$ cat config.mk
export PLATFORM = asap7
export DESIGN_NAME = iob_gpio_debounce_flat
export DESIGN_NICKNAME = d
export VERILOG_FILES = /design/src/rtl/iob_gpio_debounce_if.sv /design/src/rtl/iob_gpio_debounce.sv /design/src/flat_wrapper.sv
export SDC_FILE = /design/constraint.sdc
export NUM_CORES = 1
export LEC_CHECK = 0
export ABC_AREA = 1
export BUFFER_PORTS_ARGS = -buffer_cell BUFx4_ASAP7_75t_R
export CAP_MARGIN = 20
export CORE_UTILIZATION = 40
export CORNER = BC
export DETAILED_ROUTE_END_ITERATION = 8
export GPL_ROUTABILITY_DRIVEN = 0
export GPL_TIMING_DRIVEN = 0
export PLACE_DENSITY = 0.64
export SLEW_MARGIN = 10
export SYNTH_ARGS = -nofsm -noshare
export SYNTH_HDL_FRONTEND = slang
export SYNTH_SLANG_ARGS = --single-unit
export TNS_END_PERCENT = 50
$ cat constraint.sdc
# times in ps, capacitances in fF
create_clock -name clk -period 210 [get_ports clk]
set_input_delay 10.5 -clock clk [delete_from_list [all_inputs] [get_ports clk]]
set_output_delay 10.5 -clock clk [all_outputs]
set_load 2 [all_outputs]
$ cat src/rtl/iob_gpio_debounce_if.sv
// Pin-side bundle of the GPIO input conditioner: raw pins and flag clears in,
// clean levels, edge pulses and sticky press flags out.
interface iob_gpio_debounce_if #(
  parameter int unsigned N_IN = 4
);
  logic [N_IN-1:0] raw_in;
  logic [N_IN-1:0] press_clr;
  logic [N_IN-1:0] clean_out;
  logic [N_IN-1:0] rise_pulse;
  logic [N_IN-1:0] fall_pulse;
  logic [N_IN-1:0] press_flag;

  modport master (
    output raw_in, press_clr,
    input  clean_out, rise_pulse, fall_pulse, press_flag
  );

  modport slave (
    input  raw_in, press_clr,
    output clean_out, rise_pulse, fall_pulse, press_flag
  );
endinterface

$ cat src/rtl/iob_gpio_debounce.sv
// Per-channel 2-flop synchroniser plus debounce FSM/counter producing a clean
// level, one-cycle rise/fall pulses and a software-cleared press flag.
module iob_gpio_debounce #(
  parameter int unsigned N_IN            = 4,
  parameter int unsigned CNT_W           = 20,
  parameter int unsigned DEBOUNCE_CYCLES = 1000000
) (
  input  logic                  clk,
  input  logic                  rst,
  iob_gpio_debounce_if.slave    bus
);

  if (DEBOUNCE_CYCLES == 0 || 64'(DEBOUNCE_CYCLES) > (64'd1 << CNT_W)) begin : g_bad_cfg
    $error("iob_gpio_debounce: DEBOUNCE_CYCLES must be in 1..2**CNT_W");
  end

  localparam logic [CNT_W-1:0] CNT_MAX = CNT_W'(DEBOUNCE_CYCLES - 1);

  typedef enum logic [1:0] {
    STABLE_LO,
    WAIT_HI,
    STABLE_HI,
    WAIT_LO
  } state_t;

  logic [N_IN-1:0]  s1;
  logic [N_IN-1:0]  s2;
  state_t           state   [N_IN];
  state_t           state_n [N_IN];
  logic [CNT_W-1:0] cnt     [N_IN];
  logic [CNT_W-1:0] cnt_n   [N_IN];
  logic [N_IN-1:0]  clean_q, clean_n;
  logic [N_IN-1:0]  rise_q,  rise_n;
  logic [N_IN-1:0]  fall_q,  fall_n;
  logic [N_IN-1:0]  flag_q,  flag_n;

  always_ff @(posedge clk) begin
    if (rst) begin
      s1      <= '0;
      s2      <= '0;
      clean_q <= '0;
      rise_q  <= '0;
      fall_q  <= '0;
      flag_q  <= '0;
      for (int unsigned i = 0; i < N_IN; i++) begin
        state[i] <= STABLE_LO;
        cnt[i]   <= '0;
      end
    end else begin
      s1      <= bus.raw_in;
      s2      <= s1;
      clean_q <= clean_n;
      rise_q  <= rise_n;
      fall_q  <= fall_n;
      flag_q  <= flag_n;
      for (int unsigned i = 0; i < N_IN; i++) begin
        state[i] <= state_n[i];
        cnt[i]   <= cnt_n[i];
      end
    end
  end

  always_comb begin
    clean_n = clean_q;
    rise_n  = '0;
    fall_n  = '0;
    for (int unsigned i = 0; i < N_IN; i++) begin
      state_n[i] = state[i];
      cnt_n[i]   = cnt[i];
      case (state[i])
        STABLE_LO: begin
          if (s2[i]) begin
            state_n[i] = WAIT_HI;
            cnt_n[i]   = '0;
          end
        end
        WAIT_HI: begin
          if (!s2[i]) begin
            state_n[i] = STABLE_LO;
            cnt_n[i]   = '0;
          end else if (cnt[i] == CNT_MAX) begin
            state_n[i] = STABLE_HI;
            cnt_n[i]   = '0;
            clean_n[i] = 1'b1;
            rise_n[i]  = 1'b1;
          end else begin
            cnt_n[i] = cnt[i] + CNT_W'(1);
          end
        end
        STABLE_HI: begin
          if (!s2[i]) begin
            state_n[i] = WAIT_LO;
            cnt_n[i]   = '0;
          end
        end
        WAIT_LO: begin
          if (s2[i]) begin
            state_n[i] = STABLE_HI;
            cnt_n[i]   = '0;
          end else if (cnt[i] == CNT_MAX) begin
            state_n[i] = STABLE_LO;
            cnt_n[i]   = '0;
            clean_n[i] = 1'b0;
            fall_n[i]  = 1'b1;
          end else begin
            cnt_n[i] = cnt[i] + CNT_W'(1);
          end
        end
        default: begin
          state_n[i] = STABLE_LO;
          cnt_n[i]   = '0;
        end
      endcase
    end
  end

  // Flag follows the registered pulse, so a clear in the pulse cycle loses to the set.
  always_comb begin
    flag_n = rise_q | (flag_q & ~bus.press_clr);
  end

  assign bus.clean_out  = clean_q;
  assign bus.rise_pulse = rise_q;
  assign bus.fall_pulse = fall_q;
  assign bus.press_flag = flag_q;

endmodule

$ cat src/flat_wrapper.sv
// flat-port wrapper written by rule: the top's interface ports become plain ports
module iob_gpio_debounce_flat 
#(
  parameter int unsigned N_IN            = 4,
  parameter int unsigned CNT_W           = 20,
  parameter int unsigned DEBOUNCE_CYCLES = 1000000
)
  (clk, rst, bus_raw_in, bus_press_clr, bus_clean_out, bus_rise_pulse, bus_fall_pulse, bus_press_flag);
  iob_gpio_debounce_if #(.N_IN(N_IN)) bus_i ();
  input  logic clk;
  input  logic rst;
  input wire logic [$bits(bus_i.raw_in)-1:0] bus_raw_in;
  input wire logic [$bits(bus_i.press_clr)-1:0] bus_press_clr;
  output wire logic [$bits(bus_i.clean_out)-1:0] bus_clean_out;
  output wire logic [$bits(bus_i.rise_pulse)-1:0] bus_rise_pulse;
  output wire logic [$bits(bus_i.fall_pulse)-1:0] bus_fall_pulse;
  output wire logic [$bits(bus_i.press_flag)-1:0] bus_press_flag;
  assign bus_i.raw_in = bus_raw_in;
  assign bus_i.press_clr = bus_press_clr;
  assign bus_clean_out = bus_i.clean_out;
  assign bus_rise_pulse = bus_i.rise_pulse;
  assign bus_fall_pulse = bus_i.fall_pulse;
  assign bus_press_flag = bus_i.press_flag;
  iob_gpio_debounce #(.N_IN(N_IN), .CNT_W(CNT_W), .DEBOUNCE_CYCLES(DEBOUNCE_CYCLES)) u_core (.clk(clk), .rst(rst), .bus(bus_i));
endmodule
==> After elaboration in Yosys (flattened, before gate mapping) <==
Memories as Yosys holds them, arrays and structs flattened.
Index checks and enable logic that the tools add are counted.
{ "totals": {"elab_cells": 183, "inputBits": 10, "memories": 2, "output_inout_bits": 16, "reg_bits": 24, "ramBits": 88} }
{ "classes": {"n_eq_ne": 32, "bitwise": 23, "reduce_logical": 20, "n_mux": 87, "addsub": 4} }
{ "mem_list": {"columns": ["name", "depth", "word_bits", "read_ports", "rd_clocked_by_memory_dff", "write_ports", "line", "rtl"], "rows": [
  ["u_core.cnt", 4, 20, 4, 0, 4, "iob_gpio_debounce.sv:30", "logic [CNT_W-1:0] cnt [N_IN];"],
  ["u_core.state", 4, 2, 4, 0, 4, "iob_gpio_debounce.sv:28", "state_t state [N_IN];"]
]} }
{ "op_table": {"columns": ["cell", "count"], "rows": [
  ["20-bit two-way mux", 24],
  ["20-bit case mux with 4 select lines", 4],
  ["20-bit by 1-bit adder with 20-bit output, second input constant", 4],
  ["20-bit == test, second input constant", 4],
  ["2-bit two-way mux", 28],
  ["2-bit case mux with 4 select lines", 4],
  ["2-bit by 1-bit inequality test with 1-bit output, second input constant", 12],
  ["3-bit OR reduction", 8],
  ["1-bit two-way mux", 23],
  ["5-bit AND reduction", 4],
  ["2-bit == test, second input constant", 8],
  ["1-bit inverter", 12],
  ["2-bit by 1-bit == test with 1-bit output, second input constant", 4],
  ["2-bit logical NOT", 4],
  ["2-bit inequality test, second input constant", 4],
  ["1-bit OR", 8],
  ["1-bit case mux with 2 select lines", 4],
  ["2-bit nonzero test", 4],
  ["4-bit AND", 1],
  ["4-bit inverter", 1],
  ["4-bit OR", 1]
]} }

==> Longest topological paths before layout <==
Gate-level depths: netlist of run 1.
{ "depth": {"word_depth": 5, "depth_mapped": 10, "depth_no_buf": 9} }

==> Least setup slack after synthesis of run 1 <==
OpenSTA, ideal clock, no wires.
{ "synth_timing": {"path_type": "flip-flop to flip-flop", "start": "memory u_core.cnt[0][5]", "end": "memory u_core.cnt[0][15]", "synth_period_minus_slack_ps": 202.2, "n_path_buf": 0, "setup_ps": 15.1, "stages_incl_launch_ff": 8, "t_arrival_ps": 187.1, "setup_slack_ps": 7.8, "path_cell_list": "DFFHQNx1 NOR2x1 INVx1 NOR2x1 NAND3x1 NOR2x1 XOR2x2 NOR2x2"} }
{ "synth_rtl": {"columns": ["element", "line"], "rows": [
  ["from (decl)", "iob_gpio_debounce.sv:30"]
]} }

==> results of run 1 <==
[tightest hold or removal path, cell delays in order]
cell and delay, ps:
BUFx2 10, BUFx2 19, AOI21x1 12, AND3x1 14
[layout make-up]
| type | count | area share |
|---|---|---|
| sequential | 112 | 0.300 |
| timing repair buffer | 67 | 0.0546 |
| multi-input combinational | 537 | 0.526 |
| clock inverter | 4 | 0.00587 |
| clock buffer | 12 | 0.0175 |
| tap | 114 | 0.0304 |
| buffer | 21 | 0.0191 |
| inverter | 116 | 0.0471 |
[repair_timing]
item,CTS,global route
gates resized for setup,3,13
hold buffers,21,0
setup endpoints to repair,28,43
endpoints found under the hold margin,17,0
pin swaps,3,8
setup buffers,2,20
[metrics by stage]
| step | total power [uW] | hold slack, ps | TNS, ps |
|---|---|---|---|
| 3_3_place_gp | 921 | 30.1 | -110 |
| 5_1_grt | 1500 | 1.29 | -3.03 |
| 6_report | 1470 | 3.33 | 0 |
| 4_1_cts | 1470 | 1.52 | 0 |
| 2_1_floorplan | 904 | 12.7 | 0 |
| 3_5_place_dp | 921 | 30.2 | -121 |
[layer usage]
metal,vias up,part of all wire
M7,-,0
M6,0,0
M5,0,0.015
M4,21,0.042
M3,133,0.47
M2,3277,0.47
M1,2629,-
[cells by family after synthesis]
group | count (synthesis) | synth area share
and+or+nand+nor | 381 | 0.400
buffers and inverters | 137 | 0.0740
AOI/OAI and AO/OA | 136 | 0.155
DFF | 112 | 0.338
xor gates and xnor gates | 20 | 0.0332
[report_power, final]
group / internal (uW) / switching (uW)
Clock: 259 / 302
Combinational: 36.6 / 61.2
Sequential: 803 / 3.69
[registers in the layout, indices dropped and copies added (netlist names)]
name	count
u_core.bus.clean_out	4
u_core.bus.fall_pulse	4
u_core.bus.press_flag	4
u_core.bus.rise_pulse	4
u_core.cnt	80
u_core.s1	4
u_core.s2	4
u_core.state	8
[synth_stat cells, drive strengths merged]
cell    number  area, sq um
OA211        2        0.233
NOR3        24         4.24
OR4          5        0.510
OA22         3        0.437
NAND2       98         8.86
BUF         21         2.03
AND4         9        0.933
INV        116         5.13
AOI211       2        0.350
AOI21       40         4.67
OA21        31         3.16
AOI22        2        0.292
AO21        25         2.19
DFFHQN     112         32.7
XOR2        13         2.08
OAI22        1        0.146
OR3          2        0.175
XNOR2        7         1.12
AND2        45         4.05
OR2          9        0.816
NAND3       20         3.47
NOR2       135         12.7
AND3        34         2.97
OAI21       30         3.50
[how the worst max path moves through the flow]
stage | cells past startpoint | end | slack (ps) | startpoint
5_1_grt | 8 | u_core.cnt[0][35]$_SDFFE_PP0P_ | -3 | u_core.cnt[0][21]$_SDFFE_PP0P_
6_report | 8 | u_core.cnt[0][35]$_SDFFE_PP0P_ | 2 | u_core.cnt[0][21]$_SDFFE_PP0P_
3_5_place_dp | 7 | u_core.cnt[0][15]$_SDFFE_PP0P_ | -7 | u_core.cnt[0][5]$_SDFFE_PP0P_
4_1_cts | 7 | u_core.cnt[0][45]$_SDFFE_PP0P_ | 0.8 | u_core.state[2][1]$_SDFFE_PP0P_
3_3_place_gp | 7 | u_core.cnt[0][51]$_SDFFE_PP0P_ | -6 | u_core.cnt[0][43]$_SDFFE_PP0P_
2_1_floorplan | 7 | u_core.cnt[0][15]$_SDFFE_PP0P_ | 8 | u_core.cnt[0][5]$_SDFFE_PP0P_
[layout by cell type (no fill, tap or decap), drive strengths merged]
cell type,Yosys,layout
NOR3,24,24
AOI211,2,2
NAND2,98,98
AOI21,40,40
OR4,5,5
OR3,2,2
CKINVDC,0,1
XOR2,13,13
AND4,9,9
OA22,3,3
AND2,45,45
AND3,34,34
NAND3,20,20
OAI21,30,30
AO21,25,25
OA211,2,2
DFFHQN,112,112
OAI22,1,1
AOI22,2,2
NOR2,135,135
OA21,31,31
XNOR2,7,7
BUF,21,100
OR2,9,9
INV,116,119
==> results.txt, run 1 <==
WHS Path Cells = 4
Clock input transition at the sequential cells of the worst setup and hold paths = 31 ps
Crit path kind = flop to flop
Dpl ws = -6.80 ps
Inst Count DP = 924
Worst Hold Class = input port to flop
CP cell instances = NOR2x2, NAND2x2, NOR2x2, NAND2x1, OAI21x1, INVx1, AND2x2, OA21x2
Final Hold Viols = 0
Peak supply drop = 0.00416 V
Crit path max fanout = 5
GR Layer Usage M3 = 0.125
Fin cells = 983
Rows = 57
Vias per Instance = 6.16
H-tree Lvls = 3
Top-level I/O count = 26
Total GRT Usage = 0.0653
Detail Route M3 WL = 749 um
Number of global-route vias before repair = 5613
Global route hottest layer = M2
Crit path launch type = flop
RSZ-0062 raised after global routing = yes
Total wire length = 1580 um
Routed length per instance = 1.61 um
Mapped Nets = 796
Clk_skew = 6.46 ps
Post-synthesis sequential area ratio = 0.338
Die height = 17.6 um
Via count = 6060
PwrDens = 13400 nW/um^2
R2r endpoint = u_core.cnt[0][35]$_SDFFE_PP0P_
GR Util M4 = 0.0131
Slew headroom = 0.750
Max-cap viol count = 0
Cell count after synthesis = 786
1st-iter DRT viols = 113
Crit end category = flop
Core Util, Final = 0.458
Final Cycle Share = 0.988
First-pass GRT wire length = 2620 um
Pins over their slew limit = 0
Status = completed
DIE AREA = 308 sq um
Core Box Area = 239 sq um
Worst-Skew Late Latency = 54 ps
CTS tree = built
Hold path startpoint = rst
GRT overflow = 0
CTS Root Cell = BUFx4
CP bufs+invs = 1
Multi-input gate area = 57.4 sq um
CTS sink count = 112
Worst R2R Path Depth = 8
Non-Filler Cell Area, Final = 109 sq um
End of the worst hold path = u_core.cnt[0][36]$_SDFFE_PP0P_
Initial Util = 0.406
Clock Path Buffers = 2
Placed cell area = 102 sq um
Post-route minimum period = 208 ps
M4 wire len = 67 um
Filler cells = 1228
Synth cell types = 37
Synth warn = 1
Syn avg cell area = 0.123 sq um
Sequential cell area = 32.7 sq um
ANT nets after route = 0
Slowest stage delay, CP = 52 ps
CP dominant cell by count = NOR2x2
M2 WL = 739 um
RR Startpoint = u_core.cnt[0][21]$_SDFFE_PP0P_
Slowest cell on crit path = DFFHQNx1
CTS Buf Count = 9
Pre-Repair DR Iteration Count = 4
Final WS setup = 2.43 ps
Worst EP arrival = 251 ps
Synthesis-to-finish area growth = 12.9%
Die outline width = 17.6 um
Final setup viols = 0
DRC = 0
Routing usage on M2 = 0.165
DP HPWL = 1140 um
Reg2Reg Setup Slack = 2 ps
Worst-Margin Slew = 80.1 ps
I/O Buffers = 24
# diodes = 0
Largest net degree at the start of global routing = 20
Synthesis-stage register bit count = 112
Share of cells above drive strength 1 = 0.296
Fmax = 4.82 GHz
Required @ worst endpoint = 254 ps
Static leakage = 0.0681 uW
Nets = 874
Syn Std Cell Area = 96.7 sq um
Largest delay share family, worst path = simple AND/OR/NAND/NOR gates
(Power assumes the default switching activity.)
==> inputs of run 2 (changes only) <==
--- a/config.mk
+++ b/config.mk
@@ -10,6 +10,7 @@
 export CAP_MARGIN = 20
 export CORE_UTILIZATION = 40
 export CORNER = BC
+export CTS_BUF_LIST = BUFx4_ASAP7_75t_R
 export DETAILED_ROUTE_END_ITERATION = 8
 export GPL_ROUTABILITY_DRIVEN = 0
 export GPL_TIMING_DRIVEN = 0
==> run 2 against run 1 <==
Compared with the run above: utilization fell by 0.35 points; via count barely moved; clock-buffer cell count decreased by 3; sequential power barely moved; clock skew fell by 0.38 ps; power fell by 8.7%; maximum frequency up 0.37%; final cell count down 0.10%; critical path depth did not move; register-to-register slack hardly changed; largest cell class unchanged; highest routed layer unchanged.
==> results.txt, run 2 (same netlist as run 1, synthesis figures left out) <==
CTS Root Cell = BUFx4
Top flop regs = u_core.cnt: 80 flops, u_core.state: 8 flops
PwrDens = 12300 nW/um^2 (-8.0%)
Pins over their slew limit = 0 (unchanged)
Slowest cell on crit path = DFFHQNx1
Die outline width = 17.6 um (unchanged)
Vias per Instance = 6.18 (+0.17%)
Crit path launch type = flop
CTS Buf Count = 9 (unchanged)
Slowest stage delay, CP = 52 ps (about the same)
Clk_skew = 6.07 ps (-0.384 ps)
Number of global-route vias before repair = 5613 (unchanged)
Crit path kind = flop to flop
Register with the most flip-flops = u_core.cnt
Worst Hold Class = input port to flop
Final Hold Viols = 0 (unchanged)
Slew headroom = 0.750 (+0.000894)
Rows = 57 (unchanged)
DIE AREA = 308 sq um (unchanged)
DRC = 0 (unchanged)
Final setup viols = 0 (unchanged)
Hold Slack = 2.85 ps (-0.484 ps)
Synthesis-to-finish area growth = 12.1%
Pre-Repair DR Iteration Count = 4 (unchanged)
Routed length per instance = 1.60 um (about the same)
Fmax = 4.84 GHz (+0.37%)
RSZ-0062 raised after global routing = yes
Static leakage = 0.0671 uW (-1.5%)
CP dominant cell by count = NOR2x2
Clock Path Buffers = 2 (unchanged)
H-tree Lvls = 3 (unchanged)
Filler cells = 1238 (+0.81%)
First-pass GRT wire length = 2620 um (about the same)
ANT nets after route = 0 (unchanged)
Inst Count DP = 924 (unchanged)
Commonest non-fill, non-tap cell in the layout = NOR2x1
Total wire length = 1580 um (-0.19%)
1st-iter DRT viols = 97 (-14%)
TNS Setup = 0 ps (unchanged)
I/O Buffers = 24 (unchanged)
Fin cells = 982 (-0.10%)
CTS sink count = 112 (unchanged)
Worst-Skew Late Latency = 54 ps (about the same)
GRT overflow = 0 (unchanged)
Status = completed
Initial Util = 0.406 (unchanged)
Largest net degree at the start of global routing = 20 (unchanged)
Multi-input gate area = 57.4 sq um (unchanged)
Placed cell area = 102 sq um (unchanged)
Core Box Area = 239 sq um (unchanged)
Top-level I/O count = 26 (unchanged)
CP bufs+invs = 1 (unchanged)
Via count = 6064 (+0.066%)
Final Cycle Share = 0.985 (-0.00360)
Post-route minimum period = 207 ps (-0.756 ps)
Worst-Margin Slew = 79.8 ps (-0.286 ps)
Max reg flops = 80 (unchanged)
Worst EP arrival = 251 ps (about the same)
Total GRT Usage = 0.0652 (about the same)
Crit path max fanout = 5 (unchanged)
Largest delay share family, worst path = simple AND/OR/NAND/NOR gates
# diodes = 0 (unchanged)
CP cell instances = NOR2x2, NAND2x2, NOR2x2, NAND2x1, OAI21x1, INVx1, AND2x2, OA21x2
DP HPWL = 1140 um (unchanged)
Final Power = 1340 uW (-8.7%)
Required @ worst endpoint = 254 ps (about the same)
Crit end category = flop
Sequential cell area = 32.7 sq um (unchanged)
Clock input transition at the sequential cells of the worst setup and hold paths = 31 ps (about the same)
Peak supply drop = 0.00365 V (-12%)
Share of cells above drive strength 1 = 0.295 (-0.000811)
Most frequent cells in the layout = 115 x NOR2x1, 112 x INVx1, 107 x DFFHQNx1
Die height = 17.6 um (unchanged)
CTS tree = built
Max-cap viol count = 0 (unchanged)
Nets = 873 (-0.11%)
Non-Filler Cell Area, Final = 108 sq um (-0.77%)
[run 2: repair_timing]
item / CTS / global route
endpoints found under the hold margin: 17 / 0
setup endpoints to repair: 28 / 44
setup buffers: 2 / 19
hold buffers: 21 / 0
pin swaps: 3 / 8
resized for setup: 3 / 13
[run 2: metal layers]
metal  up-vias  global-route usage  wire length, um
M7           -                   0                0
M6           0                   0                0
M5           0              0.0153               23
M4          21              0.0131               70
M3         136               0.125              750
M2        3280               0.164              732
M1        2627                   -                -
[run 2: cell type report]
cell class              count  area share
well taps                 114      0.0307
repair buffers             66      0.0542
multi-input cells         537       0.530
inverters                 116      0.0475
clock inverters             7     0.00807
clock buffers               9     0.00847
flip-flops and latches    112       0.302
plain buffers              21      0.0192
[run 2: report_power, final]
part	switching (uW)	internal (uW)
combinational	61.2	36.6
sequential	3.69	803
clock	304	130
total	369	969
[run 2: per-stage QoR]
stage	setup slack (ps)	utilization
after floorplan	7.79	-
after global placement	-5.81	0.430
after detailed placement	-6.80	0.430
after CTS	0.766	0.445
after global routing	-3.02	0.454
final	3.19	0.454
[run 2: worst paths after layout]
kind	from	end	slack, ps	cells after the start
max	u_core.cnt[0][21]$_SDFFE_PP0P_	u_core.cnt[0][35]$_SDFFE_PP0P_	3	8
min	rst	u_core.cnt[0][36]$_SDFFE_PP0P_	3	4
max reg2reg	u_core.cnt[0][21]$_SDFFE_PP0P_	u_core.cnt[0][35]$_SDFFE_PP0P_	3	8
min reg2reg	u_core.s1[2]$_SDFF_PP0_	u_core.s2[2]$_SDFF_PP0_	34	1
[run 2: worst reg2reg max path: stages, from the launching register on]
cell      delay, ps
DFFHQNx1         52
NOR2x2           18
NAND2x2          22
NOR2x2           14
NAND2x1          17
OAI21x1          17
INVx1            24
AND2x2           19
OA21x2           15
